===== src/rtl/sync_delay_stage.sv =====
// sync_delay_stage: clocked matched-delay element for a 2-phase handshake channel.
// Upstream requests (inR transitions) are synchronized and detected against a
// reference level, and the block waits delay_cfg extra cycles before toggling
// outR. When a downstream acknowledge (inA transition) arrives, the block toggles
// outA upstream. The protocol error flags are sticky until reset.
module sync_delay_stage #(
   parameter int DLY_W       = 8,
   parameter int CNT_W       = 16,
   parameter int SYNC_STAGES = 2
) (
   input  logic             clk,
   input  logic             rst,
   input  logic             inR,
   output logic             outA,
   output logic             outR,
   input  logic             inA,
   input  logic [DLY_W-1:0] delay_cfg,
   output logic             busy,
   output logic             err_overrun,
   output logic             err_ack,
   output logic [CNT_W-1:0] done_cnt
);

   typedef enum logic [1:0] {
      S_IDLE     = 2'd0,
      S_WAIT_DLY = 2'd1,
      S_WAIT_ACK = 2'd2
   } state_t;

   logic [SYNC_STAGES-1:0] r_sync_r;
   logic [SYNC_STAGES-1:0] r_sync_a;
   state_t                 r_state;
   logic [DLY_W-1:0]       r_cnt;
   logic                   r_ref;
   logic                   r_a_ref;
   logic                   r_out_r;
   logic                   r_out_a;
   logic                   r_busy;
   logic                   r_err_ovr;
   logic                   r_err_ack;
   logic [CNT_W-1:0]       r_done;

   logic w_s_r;
   logic w_s_a;
   logic w_req_evt;
   logic w_ack_evt;

   // Shift both asynchronous inputs through their synchronizer chains.
   always_ff @(posedge clk or negedge rst) begin
      if (!rst) begin
         r_sync_r <= '0;
         r_sync_a <= '0;
      end else begin
         r_sync_r <= {r_sync_r[SYNC_STAGES-2:0], inR};
         r_sync_a <= {r_sync_a[SYNC_STAGES-2:0], inA};
      end
   end

   assign w_s_r     = r_sync_r[SYNC_STAGES-1];
   assign w_s_a     = r_sync_a[SYNC_STAGES-1];
   // A transition is any difference between the synchronized level and the last consumed level.
   assign w_req_evt = (w_s_r != r_ref);
   assign w_ack_evt = (w_s_a != r_a_ref);

   // Handshake FSM: it accepts a request, counts down the delay, issues outR, and waits for the ack.
   always_ff @(posedge clk or negedge rst) begin
      if (!rst) begin
         r_state   <= S_IDLE;
         r_cnt     <= '0;
         r_ref     <= 1'b0;
         r_a_ref   <= 1'b0;
         r_out_r   <= 1'b0;
         r_out_a   <= 1'b0;
         r_busy    <= 1'b0;
         r_err_ovr <= 1'b0;
         r_err_ack <= 1'b0;
         r_done    <= '0;
      end else begin
         case (r_state)
            S_IDLE: begin
               if (w_req_evt) begin
                  r_ref   <= w_s_r;
                  r_cnt   <= delay_cfg;
                  r_state <= S_WAIT_DLY;
                  r_busy  <= 1'b1;
               end
               // Nothing is outstanding, so the ack is spurious. Consume it so that it is not reported again.
               if (w_ack_evt) begin
                  r_err_ack <= 1'b1;
                  r_a_ref   <= w_s_a;
               end
            end
            S_WAIT_DLY: begin
               // Do not queue an early request. It stays pending in r_ref and is accepted later in IDLE.
               if (w_req_evt) begin
                  r_err_ovr <= 1'b1;
               end
               if (w_ack_evt) begin
                  r_err_ack <= 1'b1;
                  r_a_ref   <= w_s_a;
               end
               if (r_cnt == '0) begin
                  r_out_r <= ~r_out_r;
                  r_state <= S_WAIT_ACK;
               end else begin
                  r_cnt <= r_cnt - 1'b1;
               end
            end
            S_WAIT_ACK: begin
               if (w_req_evt) begin
                  r_err_ovr <= 1'b1;
               end
               if (w_ack_evt) begin
                  r_a_ref <= w_s_a;
                  r_out_a <= ~r_out_a;
                  r_done  <= r_done + 1'b1;
                  r_state <= S_IDLE;
                  r_busy  <= 1'b0;
               end
            end
            default: begin
               r_state <= S_IDLE;
               r_busy  <= 1'b0;
            end
         endcase
      end
   end

   assign outR        = r_out_r;
   assign outA        = r_out_a;
   assign busy        = r_busy;
   assign err_overrun = r_err_ovr;
   assign err_ack     = r_err_ack;
   assign done_cnt    = r_done;

endmodule


===== config.mk =====
export PLATFORM = ihp-sg13g2
export DESIGN_NAME = sync_delay_stage
export DESIGN_NICKNAME = d
export VERILOG_FILES = /design/src/rtl/sync_delay_stage.sv
export SDC_FILE = /design/constraint.sdc
export NUM_CORES = 1
export LEC_CHECK = 0
export BUFFER_PORTS_ARGS = -buffer_cell sg13g2_buf_4
export CAP_MARGIN = 20
export CORE_MARGIN = 17
export CORE_UTILIZATION = 30
export DETAILED_ROUTE_END_ITERATION = 16
export GPL_TIMING_DRIVEN = 0
export PLACE_DENSITY = 0.45
export SETUP_SLACK_MARGIN = 0.02
export SLEW_MARGIN = 20
export SYNTH_ARGS = -nofsm -noshare
export SYNTH_HDL_FRONTEND = slang
export SYNTH_SLANG_ARGS = --single-unit

===== constraint.sdc =====
create_clock -name clk -period 3.25 [get_ports clk]
set_input_delay 0.325 -clock clk [delete_from_list [all_inputs] [get_ports clk]]
set_output_delay 0.325 -clock clk [all_outputs]
set_load 0.03 [all_outputs]

===== ihp-sg13g2_excerpts/config.mk =====
# Excerpt of ihp-sg13g2/config.mk
# The design's config.mk overrides what is set with ?=.
export DONT_USE_CELLS += \
sg13g2_lgcp_1 \
sg13g2_sighold \
sg13g2_slgcp_1 \
sg13g2_dfrbp_2
export IO_PLACER_V ?= Metal2
export IO_PLACER_H ?= Metal3
export MIN_ROUTING_LAYER    ?= Metal2
export MAX_ROUTING_LAYER    ?= Metal5

===== ihp-sg13g2_excerpts/tech.lef =====
# Excerpt of ihp-sg13g2/lef/sg13g2_tech.lef
LAYER Metal1
  TYPE ROUTING ;
  DIRECTION HORIZONTAL ;
  PITCH 0.42 ;
  WIDTH 0.16 ;
END Metal1
LAYER Metal2
  TYPE ROUTING ;
  DIRECTION VERTICAL ;
  PITCH 0.48 ;
  WIDTH 0.20 ;
END Metal2
LAYER Metal3
  TYPE ROUTING ;
  DIRECTION HORIZONTAL ;
  PITCH 0.42 ;
  WIDTH 0.20 ;
END Metal3
LAYER Metal4
  TYPE ROUTING ;
  DIRECTION VERTICAL ;
  PITCH 0.48 ;
  WIDTH 0.20 ;
END Metal4
LAYER Metal5
  TYPE ROUTING ;
  DIRECTION HORIZONTAL ;
  PITCH 0.42 ;
  WIDTH 0.20 ;
END Metal5
# Excerpt of ihp-sg13g2/lef/sg13g2_stdcell.lef
SITE CoreSite
  CLASS CORE ;
  SIZE 0.48 BY 3.78 ;
END CoreSite

===== ihp-sg13g2_excerpts/setRC.tcl =====
# Excerpt of ihp-sg13g2/setRC.tcl
# kohm/um and pF/um, for estimates until the routed wires are extracted.
set_layer_rc -layer Metal2 -resistance 2.53519E-03 -capacitance 1.69121E-04
set_layer_rc -layer Metal3 -resistance 1.54329E-03 -capacitance 1.82832E-04
set_layer_rc -layer Metal4 -resistance 6.31424E-04 -capacitance 1.66454E-04
set_layer_rc -layer Metal5 -resistance 6.84051E-04 -capacitance 8.57431E-05
set_wire_rc -signal -resistance 2.07259E-03 -capacitance 1.73072E-04
set_wire_rc -clock -resistance 2.48603E-03 -capacitance 1.44812E-04

===== ihp-sg13g2_excerpts/cells.lib =====
/* An excerpt, not the whole library; the values are those that the flow read. It holds, for a
   selection of cell families, the type with the most total area after synthesis (run 1). Some cells
   of the worst setup path after layout (run 1) are included. Delay tables are given for some arcs
   of that path. Other cells, attributes and tables are omitted. */
/* ihp-sg13g2/lib/sg13g2_stdcell_typ_1p20V_25C.lib */
library (sg13g2_stdcell_typ_1p20V_25C) {
  delay_model : table_lookup;
  capacitive_load_unit (1,pf);
  leakage_power_unit : "1pW";
  time_unit : "1ns";
  voltage_unit : "1V";
  nom_temperature : 25;
  nom_voltage : 1.2;
  operating_conditions (sg13g2_stdcell_typ_1p20V_25C) {
    process : 1;
    temperature : 25;
    voltage : 1.2;
  }
  lu_table_template (TIMING_DELAY_7x7ds1) {
    variable_1 : input_net_transition;
    variable_2 : total_output_net_capacitance;
  }
  cell (sg13g2_dfrbpq_1) {
    area : 48.9888;
    cell_leakage_power : 510.516;
    pin (Q) {
      direction : "output";
      function : "IQ";
      timing () {
        related_pin : "CLK";
        timing_sense : non_unate;
        timing_type : rising_edge;
        cell_rise (TIMING_DELAY_7x7ds1) {
          index_1 ("0.0186, 0.0966, 0.174, 0.3294, 0.6408, 1.263, 2.5074");
          index_2 ("0.001, 0.0234, 0.039, 0.0648, 0.108, 0.18, 0.3");
          values ( \
            "0.156312, 0.221556, 0.264872, 0.336742, 0.456284, 0.655461, 0.98727", \
            "0.193883, 0.259702, 0.303134, 0.374646, 0.494267, 0.693571, 1.02603", \
            "0.219552, 0.28525, 0.328671, 0.400172, 0.519756, 0.718981, 1.05283", \
            "0.258003, 0.323679, 0.367198, 0.438686, 0.558207, 0.75734, 1.0894", \
            "0.313349, 0.378983, 0.422406, 0.494019, 0.613563, 0.812697, 1.14462", \
            "0.389671, 0.455303, 0.498808, 0.570266, 0.689911, 0.889149, 1.22102", \
            "0.492522, 0.55849, 0.601935, 0.673454, 0.793027, 0.992345, 1.32417" \
          );
        }
      }
    }
    pin (CLK) {
      direction : "input";
      capacitance : 0.00276968;
    }
    pin (D) {
      direction : "input";
      capacitance : 0.00141962;
    }
    pin (RESET_B) {
      direction : "input";
      capacitance : 0.00508666;
    }
    ff (IQ,IQN) {
      clear : "RESET_B'";
      clocked_on : "CLK";
      next_state : "D";
    }
  }
  cell (sg13g2_nand4_1) {
    area : 10.8864;
    pin (Y) {
      direction : "output";
      function : "!(A*B*C*D)";
      timing () {
        related_pin : "C";
        timing_sense : negative_unate;
        timing_type : combinational;
        cell_fall (TIMING_DELAY_7x7ds1) {
          index_1 ("0.0186, 0.0966, 0.174, 0.3294, 0.6408, 1.263, 2.5074");
          index_2 ("0.001, 0.0234, 0.039, 0.0648, 0.108, 0.18, 0.3");
          values ( \
            "0.0791897, 0.257114, 0.379621, 0.581898, 0.920276, 1.48483, 2.42468", \
            "0.10484, 0.287102, 0.410026, 0.612881, 0.951772, 1.51633, 2.45636", \
            "0.122763, 0.31317, 0.436788, 0.639716, 0.978718, 1.5433, 2.48382", \
            "0.149237, 0.359991, 0.487556, 0.692292, 1.03187, 1.59691, 2.53813", \
            "0.184844, 0.43981, 0.57861, 0.793643, 1.13878, 1.70466, 2.64554", \
            "0.231357, 0.56474, 0.728882, 0.968928, 1.3381, 1.91894, 2.86522", \
            "0.305536, 0.750595, 0.96008, 1.24848, 1.67121, 2.30329, 3.28792" \
          );
        }
      }
    }
    pin (A) {
      direction : "input";
      capacitance : 0.00287103;
    }
    pin (B) {
      direction : "input";
      capacitance : 0.00301034;
    }
    pin (C) {
      direction : "input";
      capacitance : 0.00302907;
    }
    pin (D) {
      direction : "input";
      capacitance : 0.00299934;
    }
  }
  cell (sg13g2_o21ai_1) {
    area : 9.072;
    cell_leakage_power : 126.64;
    pin (Y) {
      direction : "output";
      function : "!((A1+A2)*B1)";
    }
    pin (A1) {
      direction : "input";
      capacitance : 0.00337155;
    }
    pin (A2) {
      direction : "input";
      capacitance : 0.0033406;
    }
    pin (B1) {
      direction : "input";
      capacitance : 0.00320963;
    }
  }
  cell (sg13g2_xnor2_1) {
    area : 14.5152;
    cell_leakage_power : 194.767;
    pin (Y) {
      direction : "output";
      function : "!(A^B)";
    }
    pin (A) {
      direction : "input";
      capacitance : 0.00562179;
    }
    pin (B) {
      direction : "input";
      capacitance : 0.00508831;
    }
  }
}

Yosys cells after proc, flatten, opt, wreduce, memory -nomap -nowiden --
Index checks and enable logic that the tools add are counted.
Operators by class: bitwise gates (word level) 3, $add $sub $neg 2, equal/unequal tests 8, muxes and demuxes 10, reduce and logical (&&, ||, !) cells 15
Operators by type and width (count):
- $add 16x1->16 const B | 1
- $mux 8 | 2
- $pmux 8 s2 | 1
- $reduce_and 2->1 | 6
- $reduce_and 3->1 | 3
- $logic_not 8->1 | 1
- $ne 2x2->1 const B | 4
- $sub 8x1->8 const B | 1
- $mux 2 | 3
- $pmux 2 s3 | 1
- $reduce_or 2->1 | 2
- $not 1->1 | 3
- $pmux 1 s3 | 1
- $reduce_or 3->1 | 1
- $eq 2x1->1 const B | 1
- $eq 2x2->1 const B | 1
- $logic_not 2->1 | 1
- $mux 1 | 2
- $ne 1x1->1 | 2
- $reduce_bool 2->1 | 1
Storage, ports and cells: register bits after elaboration 37, bits of input ports 12, output and inout bits 21

Longest topological paths before layout --
Gate-level depths: netlist (run 1).
depth in word-level cells 3, gate-level depth with buffers 5, mapped depth without buffers 4

Least setup slack after synthesis (run 1) --
OpenSTA, ideal clock, no wires.
path kind register -> register, from register r_done[0], in the netlist done_cnt[0], to register r_done[14], in the netlist done_cnt[14], slack 2212 ps, clock period less this slack 1038 ps, arrival 911 ps, library setup time 126 ps, path buffers 1, cell stages (with the launch flop) 6, path through dfrbpq_1 nand2_1 nor4_2 buf_2 nand4_1 xnor2_1
On the way: cells in the longest elaborated chain, start to end 1
Ends and longest elaborated chain:
- start: declaration | RTL line 41 | logic [CNT_W-1:0] r_done;
- start signal: assignment | RTL line 116 | r_done <= r_done + 1'b1;
- $add 16x1->16 | RTL line 116
No other way between the ends. A chain may end at the register's enable or synchronous reset.

Final worst setup path (run 1) --
from register r_state[1], to register r_done[15], in the netlist done_cnt[15]
On the way: cells in the longest elaborated chain, start to end 2
Ends and longest elaborated chain:
- start: declaration | RTL line 32 | state_t r_state;
- start signal: assignment | RTL line 68 | r_state <= S_IDLE;
- start signal: assignment | RTL line 84 | r_state <= S_WAIT_DLY;
- start signal: assignment | RTL line 104 | r_state <= S_WAIT_ACK;
- $eq 2x2->1 | RTL line 79 | case (r_state)
- $reduce_and 2->1 (no source line)
No other way between the ends.

Cells and area after synthesis (run 1), for the excerpt's cell types --
Cells by type:
- dfrbpq_1 | count 37, area 1812.6 um^2
- xnor2_1 | count 18, area 261.3 um^2
- o21ai_1 | count 11, area 99.8 um^2
- nand4_1 | count 3, area 32.7 um^2
- types not in the excerpt (24) | count 80, area 809.2 um^2
- all cells | count 149, area 3015.5 um^2

Slew, load and delay along the final worst setup path (run 1) --
Loads are pin plus wire capacitance. Wire resistance can move a delay away from a plain table lookup.
Start of the path: path kind register -> register, launch clock arrival 0.2288 ns
Arcs:
- dfrbpq_1 | arc CLK->Q, transitions rise->rise, input wire delay 0.0000 ns, input slew 0.0425 ns, load 0.0345 pF, cell delay 0.2638 ns, arrival at the output 0.4926 ns
- nand2b_1 | arc B->Y, transitions rise->fall, input wire delay 0.0001 ns, input slew 0.1451 ns, load 0.0166 pF, cell delay 0.1515 ns, arrival at the output 0.6442 ns
- nor4_2 | arc B->Y, transitions fall->rise, input wire delay 0.0001 ns, input slew 0.1191 ns, load 0.0094 pF, cell delay 0.1875 ns, arrival at the output 0.8318 ns
- buf_2 | arc A->X, transitions rise->rise, input wire delay 0.0001 ns, input slew 0.1426 ns, load 0.0130 pF, cell delay 0.1267 ns, arrival at the output 0.9587 ns
- buf_1 | arc A->X, transitions rise->rise, input wire delay 0.0001 ns, input slew 0.0415 ns, load 0.0358 pF, cell delay 0.1597 ns, arrival at the output 1.1184 ns
- nand4_1 | arc C->Y, transitions rise->fall, input wire delay 0.0007 ns, input slew 0.1515 ns, load 0.0058 pF, cell delay 0.1576 ns, arrival at the output 1.2767 ns
- xnor2_1 | arc B->Y, transitions fall->fall, input wire delay 0.0000 ns, input slew 0.1064 ns, load 0.0041 pF, cell delay 0.1197 ns, arrival at the output 1.3965 ns
At the end point: arrival 1.3965 ns, data required time 3.3581 ns, slack 1.9616 ns

==> impl_metrics.py, run 1 <==
metrics = {
    "status": {
        "status": "finished, final reports clean",
    },
    "synth": {
        "syn_area_mm2": 0.003016,
        "synth_area_leader_cell": "dfrbpq_1",
        "synth_nets": 161,
        "ys_warn_count": 1,
        "yosys-top-cells-area": "dfrbpq_1 60%, xnor2_1 8.7%, o21ai_1 3.3%, nand3_1 3.0%, a221oi_1 2.4%",
        "ys_types": 28,
        "syn_inst": 149,
        "avgSynthCellArea_um2": 20.24,
        "synth-seq-cells": 37,
        "yosysTopAreaCellShare_pct": 60.11,
        "synth-seq-area-share_pct": 60.11,
    },
    "drt": {
        "routedWlPerCell_um": 25.98,
        "dr_total_vias": 1207,
        "routed_wl_um": 5248,
        "ant_nets": 0,
        "drtIter0Drc": 74,
        "via_per_inst": 5.975,
        "first_pass_iters": 4,
        "post-route-drc-count": 0,
    },
    "die": {
        "die_h_um": 134.3,
        "die_area_mm2": 0.01803,
        "start_util_pct": 30.73,
        "core_mm2": 0.009812,
        "nWellTaps": 0,
        "io_pins": 33,
        "die_w_um": 134.3,
        "num_rows": 26,
    },
    "layout": {
        "fill_cells": 618,
        "layoutNonFillerInstCount": 202,
        "seq_area_mm2": 0.001813,
        "nets": 213,
        "antennaDiodeCount": 0,
        "multi_input_area_mm2": 0.001129,
        "drive_gt1_share_pct": 22.28,
        "area_growth_pct": 22.44,
    },
    "timing": {
        "timing_hold_violations_final": 0,
        "skew_ns": 0.006033,
        "setup_viol": 0,
        "min_period_ns": 1.288,
        "rsz0062_at_grt": "false",
        "drv_fanout": 0,
        "tns_ns": 0,
        "relSlewSlack_pct": 87.71,
        "max_clock_freq_mhz": 776.1,
        "hold_ws_ns": 0.1825,
        "tightest_slew_ns": 0.3082,
        "fin_crit_sh_pct": 39.64,
        "maxSlewViolCount": 0,
    },
    "critical_path": {
        "start_kind": "flip-flop",
        "worstPathRequired_ns": 3.36,
        "arrival_ns": 1.40,
        "worstSetupPathType": "flip-flop to flip-flop",
        "worst-path-max-fanout": 8,
        "endpoint_kind": "flip-flop",
    },
    "power_and_ir_drop": {
        "power.density_mw_per_mm2": 323.5,
        "ir_drop_mv": 2.077,
        "p_leak_nw": 403.2,
    },
    "global_routing": {
        "track_usage_pct": 4.531,
        "grt_max_degree": 9,
        "grt_overflow": 0,
        "grt_pass1_wl_um": 8748,
        "grt.metal4_usage_pct": 0,
        "grt_use_metal3_pct": 7.652,
        "grt-busiest-layer": "Metal2",
        "first_global_vias": 1332,
        "use_metal2_pct": 10.81,
        "antenna_found_initial": 0,
    },
    "cts": {
        "ctsLongestPathBuffers": 2,
        "clock_latency_ns": 0.23,
        "h-tree-depth": 3,
        "cts_root_buffer": "buf_4",
        "cts_buffers": 9,
        "cts.sinks": 37,
        "cts_setup_buffers": 0,
        "cts-resized-gates": 0,
        "cts_hold_buf": 0,
        "cts_tree": "done",
        "clk_pin_slew_ns": 0.04,
    },
    "placed_design": {
        "routabilityCongestion": 0.4712,
        "port_buffers": 32,
        "dp_hpwl_um": 3917,
        "dp.cells": 190,
    },
    "run": {
        "cap_viol_max_count": 0,
    },
    "worst_hold_path": {
        "min-delay-path-class": "input port to flip-flop",
    },
}
-- kinds of logic after synthesis --
kind of cell / Yosys count / synth area share (%)
AO/OA/AOI/OAI: 20 / 6.978
AND/OR/NAND/NOR: 55 / 17.45
flip-flops: 37 / 60.11
XOR/XNOR: 22 / 10.59
multiplexers: 4 / 2.407
buffers and inverters: 11 / 2.467
-- placed cells by master (no fill, tap or decap) --
| cell type | count |
|---|---|
| a21oi_1 | 3 |
| a221oi_1 | 5 |
| a22oi_1 | 1 |
| and2_1 | 3 |
| and3_1 | 3 |
| and4_1 | 1 |
| buf_1 | 10 |
| buf_2 | 1 |
| buf_4 | 42 |
| dfrbpq_1 | 37 |
| inv_1 | 11 |
| mux2_1 | 4 |
| nand2_1 | 9 |
| nand2_2 | 1 |
| nand2b_1 | 4 |
| nand3_1 | 10 |
| nand3b_1 | 2 |
| nand4_1 | 3 |
| nor2_1 | 7 |
| nor2b_1 | 3 |
| nor3_1 | 3 |
| nor4_1 | 1 |
| nor4_2 | 1 |
| o21ai_1 | 11 |
| or2_1 | 2 |
| or4_1 | 2 |
| xnor2_1 | 18 |
| xor2_1 | 4 |
-- report_power, final --
part,internal [mW],switching [mW]
Combinational,0.110,0.118
Sequential,0.711,0.0445
Clock,0.104,0.107
Total,0.925,0.269
-- metrics by stage --
step	setup slack [ns]	utilization [%]	power [mW]	cell area [um2]
floorplan	2.212	-	0.9176	3016
global placement	2.092	35.47	0.9800	3480
detailed placement	1.940	36.13	0.9923	3545
CTS	1.950	37.63	1.207	3692
global route	1.833	37.63	1.268	3692
finish	1.962	37.63	1.195	3692
-- layer usage --
layer / routed length (um) / part of all wire (%)
Metal2: 2686 / 51
Metal3: 2550 / 49
Metal4: 10 / 0.19
Metal5: 0 / 0
-- worst max-delay path, cell delays in order (launching register included) --
cell	delay, ns
dfrbpq_1	0.26
nand2b_1	0.15
nor4_2	0.19
buf_2	0.13
buf_1	0.16
nand4_1	0.16
xnor2_1	0.12
-- flip-flops by register name, summed over array words and instances (netlist names) --
register / flops
r_state: 2
err_overrun: 1
r_ref: 1
outA: 1
r_sync_r: 2
outR: 1
r_a_ref: 1
err_ack: 1
busy: 1
r_cnt: 8
done_cnt: 16
r_sync_a: 2
-- cell type report --
cell class	instances	share of cell area, %
Buffer	3	0.8354
Clock buffer	9	3.538
Clock inverter	3	0.4423
Inverter	8	1.179
Multi-Input combinational cell	101	30.57
Sequential cell	37	49.09
Timing Repair Buffer	41	14.35
-- synth_stat cells (all sizes together) --
| library cell | n |
|---|---|
| a21oi | 3 |
| a221oi | 5 |
| a22oi | 1 |
| and2 | 3 |
| and3 | 3 |
| and4 | 1 |
| buf | 3 |
| dfrbpq | 37 |
| inv | 8 |
| mux2 | 4 |
| nand2 | 10 |
| nand2b | 4 |
| nand3 | 10 |
| nand3b | 2 |
| nand4 | 3 |
| nor2 | 7 |
| nor2b | 3 |
| nor3 | 3 |
| nor4 | 2 |
| o21ai | 11 |
| or2 | 2 |
| or4 | 2 |
| xnor2 | 18 |
| xor2 | 4 |
-- final timing paths --
check                            start           end  slack [ns]  depth (start not counted)
max                         r_state[1]  done_cnt[15]        1.96                          6
min                                inA   r_sync_a[0]        0.18                          1
max reg2reg                 r_state[1]  done_cnt[15]        1.96                          6
min reg2reg                r_sync_a[0]   r_sync_a[1]        0.19                          0
max in group asynchronous          rst   done_cnt[1]        2.21                          4
min in group asynchronous          rst   done_cnt[8]        0.47                          2
Power figures use the tool's default switching activity.
==> run 2, diff against run 1 <==
PLACE_DENSITY = 0.47   (was 0.45)
clock period = 1.1 ns   (was 3.25 ns; I/O delays follow)
==> impl_metrics.py, run 2 (synthesis gave the netlist of run 1 again) <==
metrics = {
    "status": {
        "status": "finished, final reports clean",
    },
    "die": {
        "io_pins": 33,
        "die_area_mm2": 0.01803,
        "start_util_pct": 30.73,
        "die_h_um": 134.3,
        "nWellTaps": 0,
        "num_rows": 26,
        "die_w_um": 134.3,
        "core_mm2": 0.009812,
    },
    "cts": {
        "cts_buffers": 9,
        "cts.sinks": 37,
        "cts_tree": "done",
        "clock_latency_ns": 0.23,
        "cts_root_buffer": "buf_4",
        "ctsLongestPathBuffers": 2,
        "h-tree-depth": 3,
        "clk_pin_slew_ns": 0.05,
    },
    "drt": {
        "first_pass_iters": 4,
        "via_per_inst": 5.790,
        "drtIter0Drc": 140,
        "ant_nets": 0,
        "wl_metal2_um": 3023,
        "routed_wl_um": 5657,
        "routedWlPerCell_um": 24.28,
        "post-route-drc-count": 0,
        "wl_metal4_um": 63,
        "wl_metal3_um": 2570,
        "dr_total_vias": 1349,
    },
    "power_and_ir_drop": {
        "switching_share_pct": 23.25,
        "intPower_mw": 2.895,
        "p_leak_nw": 382.3,
        "pwr-share-comb_pct": 24.0,
        "power.switching_uw": 877.0,
        "power_mw": 3.772,
        "clock_power_share_pct": 16.6,
        "p_seq_share_pct": 59.4,
        "ir_drop_mv": 7.766,
        "power.density_mw_per_mm2": 936.0,
    },
    "timing": {
        "min_period_ns": 1.065,
        "timing_hold_violations_final": 0,
        "relSlewSlack_pct": 89.67,
        "rsz0062_at_grt": "true",
        "setup_viol": 0,
        "drv_fanout": 0,
        "tightest_slew_ns": 0.2589,
        "tns_ns": 0,
        "skew_ns": 0.006506,
        "max_clock_freq_mhz": 938.6,
        "maxSlewViolCount": 0,
        "fin_crit_sh_pct": 96.86,
    },
    "layout": {
        "drive_gt1_share_pct": 27.47,
        "nets": 244,
        "antennaDiodeCount": 0,
        "largest_reg_flops": 16,
        "fill_cells": 626,
        "utilization_pct": 41.07,
        "area_growth_pct": 33.63,
        "layout_commonest_cell": "buf_4",
        "final_cell_mix": "41 x buf_4, 34 x buf_1, 28 x dfrbpq_1",
    },
    "placed_design": {
        "routabilityCongestion": 0.4641,
        "port_buffers": 32,
        "dp_hpwl_um": 3971,
    },
    "run": {
        "cap_viol_max_count": 0,
    },
    "critical_path": {
        "worstSetupPathType": "flip-flop to flip-flop",
        "worstPathRequired_ns": 1.21,
        "endpoint_kind": "flip-flop",
        "start_kind": "flip-flop",
        "reg2reg_slack_ns": 0.03,
        "worst-path-max-fanout": 6,
        "arrival_ns": 1.17,
    },
    "global_routing": {
        "antenna_found_initial": 0,
        "first_global_vias": 1356,
        "grt_overflow": 0,
        "grt_pass1_wl_um": 8935,
        "grt_max_degree": 9,
        "track_usage_pct": 4.633,
    },
    "worst_hold_path": {
        "min-delay-path-class": "input port to flip-flop",
    },
}
[run 2: area by class of cell]
cell class | count | area, um2 | area share [%]
Multi-Input combinational cell | 101 | 1159 | 28.77
Sequential cell | 37 | 1829 | 45.39
Inverter | 8 | 43.55 | 1.081
Timing Repair Buffer | 72 | 809.2 | 20.08
Buffer | 3 | 41.73 | 1.036
Clock inverter | 3 | 16.33 | 0.4052
Clock buffer | 9 | 130.6 | 3.242
[run 2: timing repair]
action                                 CTS  global route
setup endpoints to repair               17            19
setup buffers                           17            14
hold buffers                             2             0
endpoints found under the hold margin    2             0
pin swaps                                8            11
gates resized for setup                 10            13
[run 2: metal layers]
| layer | track usage [%] | up-vias | part of all wire (%) |
|---|---|---|---|
| Metal1 | - | 715 | - |
| Metal2 | 11.78 | 618 | 53 |
| Metal3 | 7.234 | 16 | 45 |
| Metal4 | 0.05236 | 0 | 1.1 |
| Metal5 | 0 | - | 0 |
[run 2: power by group through the flow]
| stage | Combinational, mW | Clock, mW | Sequential (mW) |
|---|---|---|---|
| floorplan | 0.475 | 0 | 2.24 |
| global placement | 0.647 | 0 | 2.25 |
| detailed placement | 0.682 | 0 | 2.25 |
| CTS | 0.761 | 0.640 | 2.24 |
| global route | 1.01 | 0.704 | 2.26 |
| finish | 0.906 | 0.625 | 2.24 |
[run 2: path summary, 6_finish.rpt]
kind / from / to / depth (start not counted)
min in group asynchronous: rst / done_cnt[8] / 2
max: r_cnt[3] / outR / 6
min reg2reg: r_sync_a[0] / r_sync_a[1] / 0
max reg2reg: r_cnt[3] / outR / 6
max in group asynchronous: rst / done_cnt[11] / 3
min: delay_cfg[5] / r_cnt[5] / 3
[run 2: metrics by stage]
| step | setup WS (ns) | area (um2) | hold WS [ns] | std cells |
|---|---|---|---|---|
| detailed placement | -0.2000 | 3545 | 0.1856 | 190 |
| global placement | -0.04734 | 3480 | 0.1869 | 181 |
| finish | 0.03458 | 4030 | 0.05976 | 233 |
| CTS | 0.003725 | 3881 | 0.05300 | 221 |
| global route | -0.05921 | 4030 | 0.04914 | 233 |
| floorplan | 0.06242 | 3016 | 0.1422 | 149 |
[run 2: critical path, stage by stage, from the launching register on]
cell	delay [ns]
dfrbpq_2	0.19
or4_1	0.23
buf_8	0.09
nor4_2	0.11
nand3b_1	0.14
buf_1	0.11
xnor2_1	0.08
==> run 3, diff against run 2 <==
CORE_UTILIZATION = 40   (was 30)
PLACE_DENSITY = 0.6   (was 0.47)
==> impl_metrics.py, run 3 (synthesis gave the netlist of run 1 again) <==
metrics = {
    "layout": {
        "utilization_pct": 55.98,
        "drive_gt1_share_pct": 29.18,
        "area_growth_pct": 33.39,
        "antennaDiodeCount": 0,
        "layout_commonest_cell": "buf_4",
        "nets": 244,
        "final_cell_mix": "44 x buf_4, 31 x buf_1, 27 x dfrbpq_1",
        "largest_reg_flops": 16,
    },
    "drt": {
        "wl_metal3_um": 2425,
        "drtIter0Drc": 81,
        "post-route-drc-count": 0,
        "ant_nets": 0,
        "wl_metal2_um": 3002,
        "wl_metal4_um": 134,
        "dr_total_vias": 1372,
        "routedWlPerCell_um": 23.91,
        "first_pass_iters": 4,
        "routed_wl_um": 5570,
        "via_per_inst": 5.888,
    },
    "die": {
        "die_area_mm2": 0.01460,
        "num_rows": 22,
        "nWellTaps": 0,
        "core_mm2": 0.007185,
        "die_w_um": 120.8,
        "io_pins": 33,
        "die_h_um": 120.8,
        "start_util_pct": 41.97,
    },
    "power_and_ir_drop": {
        "pwr-share-comb_pct": 23.6,
        "power.density_mw_per_mm2": 926.4,
        "power_mw": 3.726,
        "ir_drop_mv": 7.870,
        "intPower_mw": 2.850,
        "power.switching_uw": 875.8,
        "p_seq_share_pct": 60.0,
        "p_leak_nw": 225.5,
        "switching_share_pct": 23.50,
        "clock_power_share_pct": 16.5,
    },
    "cts": {
        "ctsLongestPathBuffers": 2,
        "clk_pin_slew_ns": 0.04,
        "cts_buffers": 9,
        "cts_root_buffer": "buf_4",
        "clock_latency_ns": 0.23,
        "cts.sinks": 37,
        "cts_tree": "done",
        "h-tree-depth": 3,
    },
    "timing": {
        "timing_hold_violations_final": 0,
        "min_period_ns": 1.083,
        "relSlewSlack_pct": 90.92,
        "tns_ns": 0,
        "maxSlewViolCount": 0,
        "max_clock_freq_mhz": 923.2,
        "tightest_slew_ns": 0.2276,
        "skew_ns": 0.004712,
        "drv_fanout": 0,
        "setup_viol": 0,
        "fin_crit_sh_pct": 98.48,
        "rsz0062_at_grt": "true",
    },
    "global_routing": {
        "antenna_found_initial": 0,
        "track_usage_pct": 5.326,
        "grt_max_degree": 9,
        "first_global_vias": 1358,
        "grt_pass1_wl_um": 8402,
        "grt_overflow": 0,
    },
    "critical_path": {
        "worstSetupPathType": "flip-flop to flip-flop",
        "worst-path-max-fanout": 6,
        "worstPathRequired_ns": 1.18,
        "start_kind": "flip-flop",
        "endpoint_kind": "flip-flop",
        "arrival_ns": 1.17,
        "worstRegToRegCells": 6,
    },
    "worst_hold_path": {
        "min-delay-path-class": "input port to flip-flop",
        "min_path_cells": 3,
    },
    "placed_design": {
        "routabilityCongestion": 0.4633,
        "port_buffers": 32,
        "dp_hpwl_um": 3798,
    },
    "run": {
        "cap_viol_max_count": 0,
    },
    "status": {
        "status": "finished, final reports clean",
    },
}
==> run 3: worst max-delay path: stages, from the launching register on <==
cell      delay (ns)
dfrbpq_2        0.20
or4_1           0.19
buf_4           0.10
o21ai_1         0.12
buf_2           0.13
nand2_2         0.06
a221oi_1        0.15
==> run 3: power by group through the flow <==
stage	clock [mW]	sequential, mW	combinational (mW)
floorplan	0	2.24	0.475
global placement	0	2.25	0.637
detailed placement	0	2.26	0.677
CTS	0.628	2.24	0.773
global route	0.689	2.25	0.965
finish	0.614	2.23	0.878
==> run 3: repair_timing <==
action | 4_1_cts | 5_1_grt
pin swaps | 8 | 8
endpoints found under the hold margin | 2 | 0
endpoints found under the setup margin | 19 | 21
resized for setup | 11 | 13
hold buffers | 2 | 0
setup buffers | 14 | 15
==> run 3: path summary, 6_finish.rpt <==
check | slack, ns | start | to
max | 0.02 | r_cnt[2] | r_cnt[2]
max in group asynchronous | 0.35 | rst | done_cnt[15]
min in group asynchronous | 0.18 | rst | r_sync_r[1]
max reg2reg | 0.02 | r_cnt[2] | r_cnt[2]
min | 0.06 | delay_cfg[4] | r_cnt[4]
min reg2reg | 0.20 | r_sync_a[0] | r_sync_a[1]
==> run 3: per-layer routing <==
metal	part of all wire (%)	vias to the layer above	GRT usage (%)
Metal1	-	714	-
Metal2	54	622	13.64
Metal3	44	34	8.142
Metal4	2.4	2	0.1948
Metal5	0.14	-	0
==> run 3: per-stage QoR <==
stage / hold slack [ns] / setup WS (ns) / cell area (um2) / instances
floorplan: 0.1422 / 0.06242 / 3016 / 149
global placement: 0.1880 / -0.05458 / 3480 / 181
detailed placement: 0.1878 / -0.1872 / 3545 / 190
CTS: 0.05610 / 0.007797 / 3863 / 218
global route: 0.04652 / -0.07574 / 4023 / 233
finish: 0.06122 / 0.01677 / 4023 / 233
==> run 3: area by class of cell <==
cell class	instances	area (um2)
inverters	8	43.55
fillers	384	3163
flip-flops and latches	37	1831
clock inverters	3	16.33
plain buffers	3	32.66
multi-input cells	101	1158
repair buffers	72	811.0
clock buffers	9	130.6
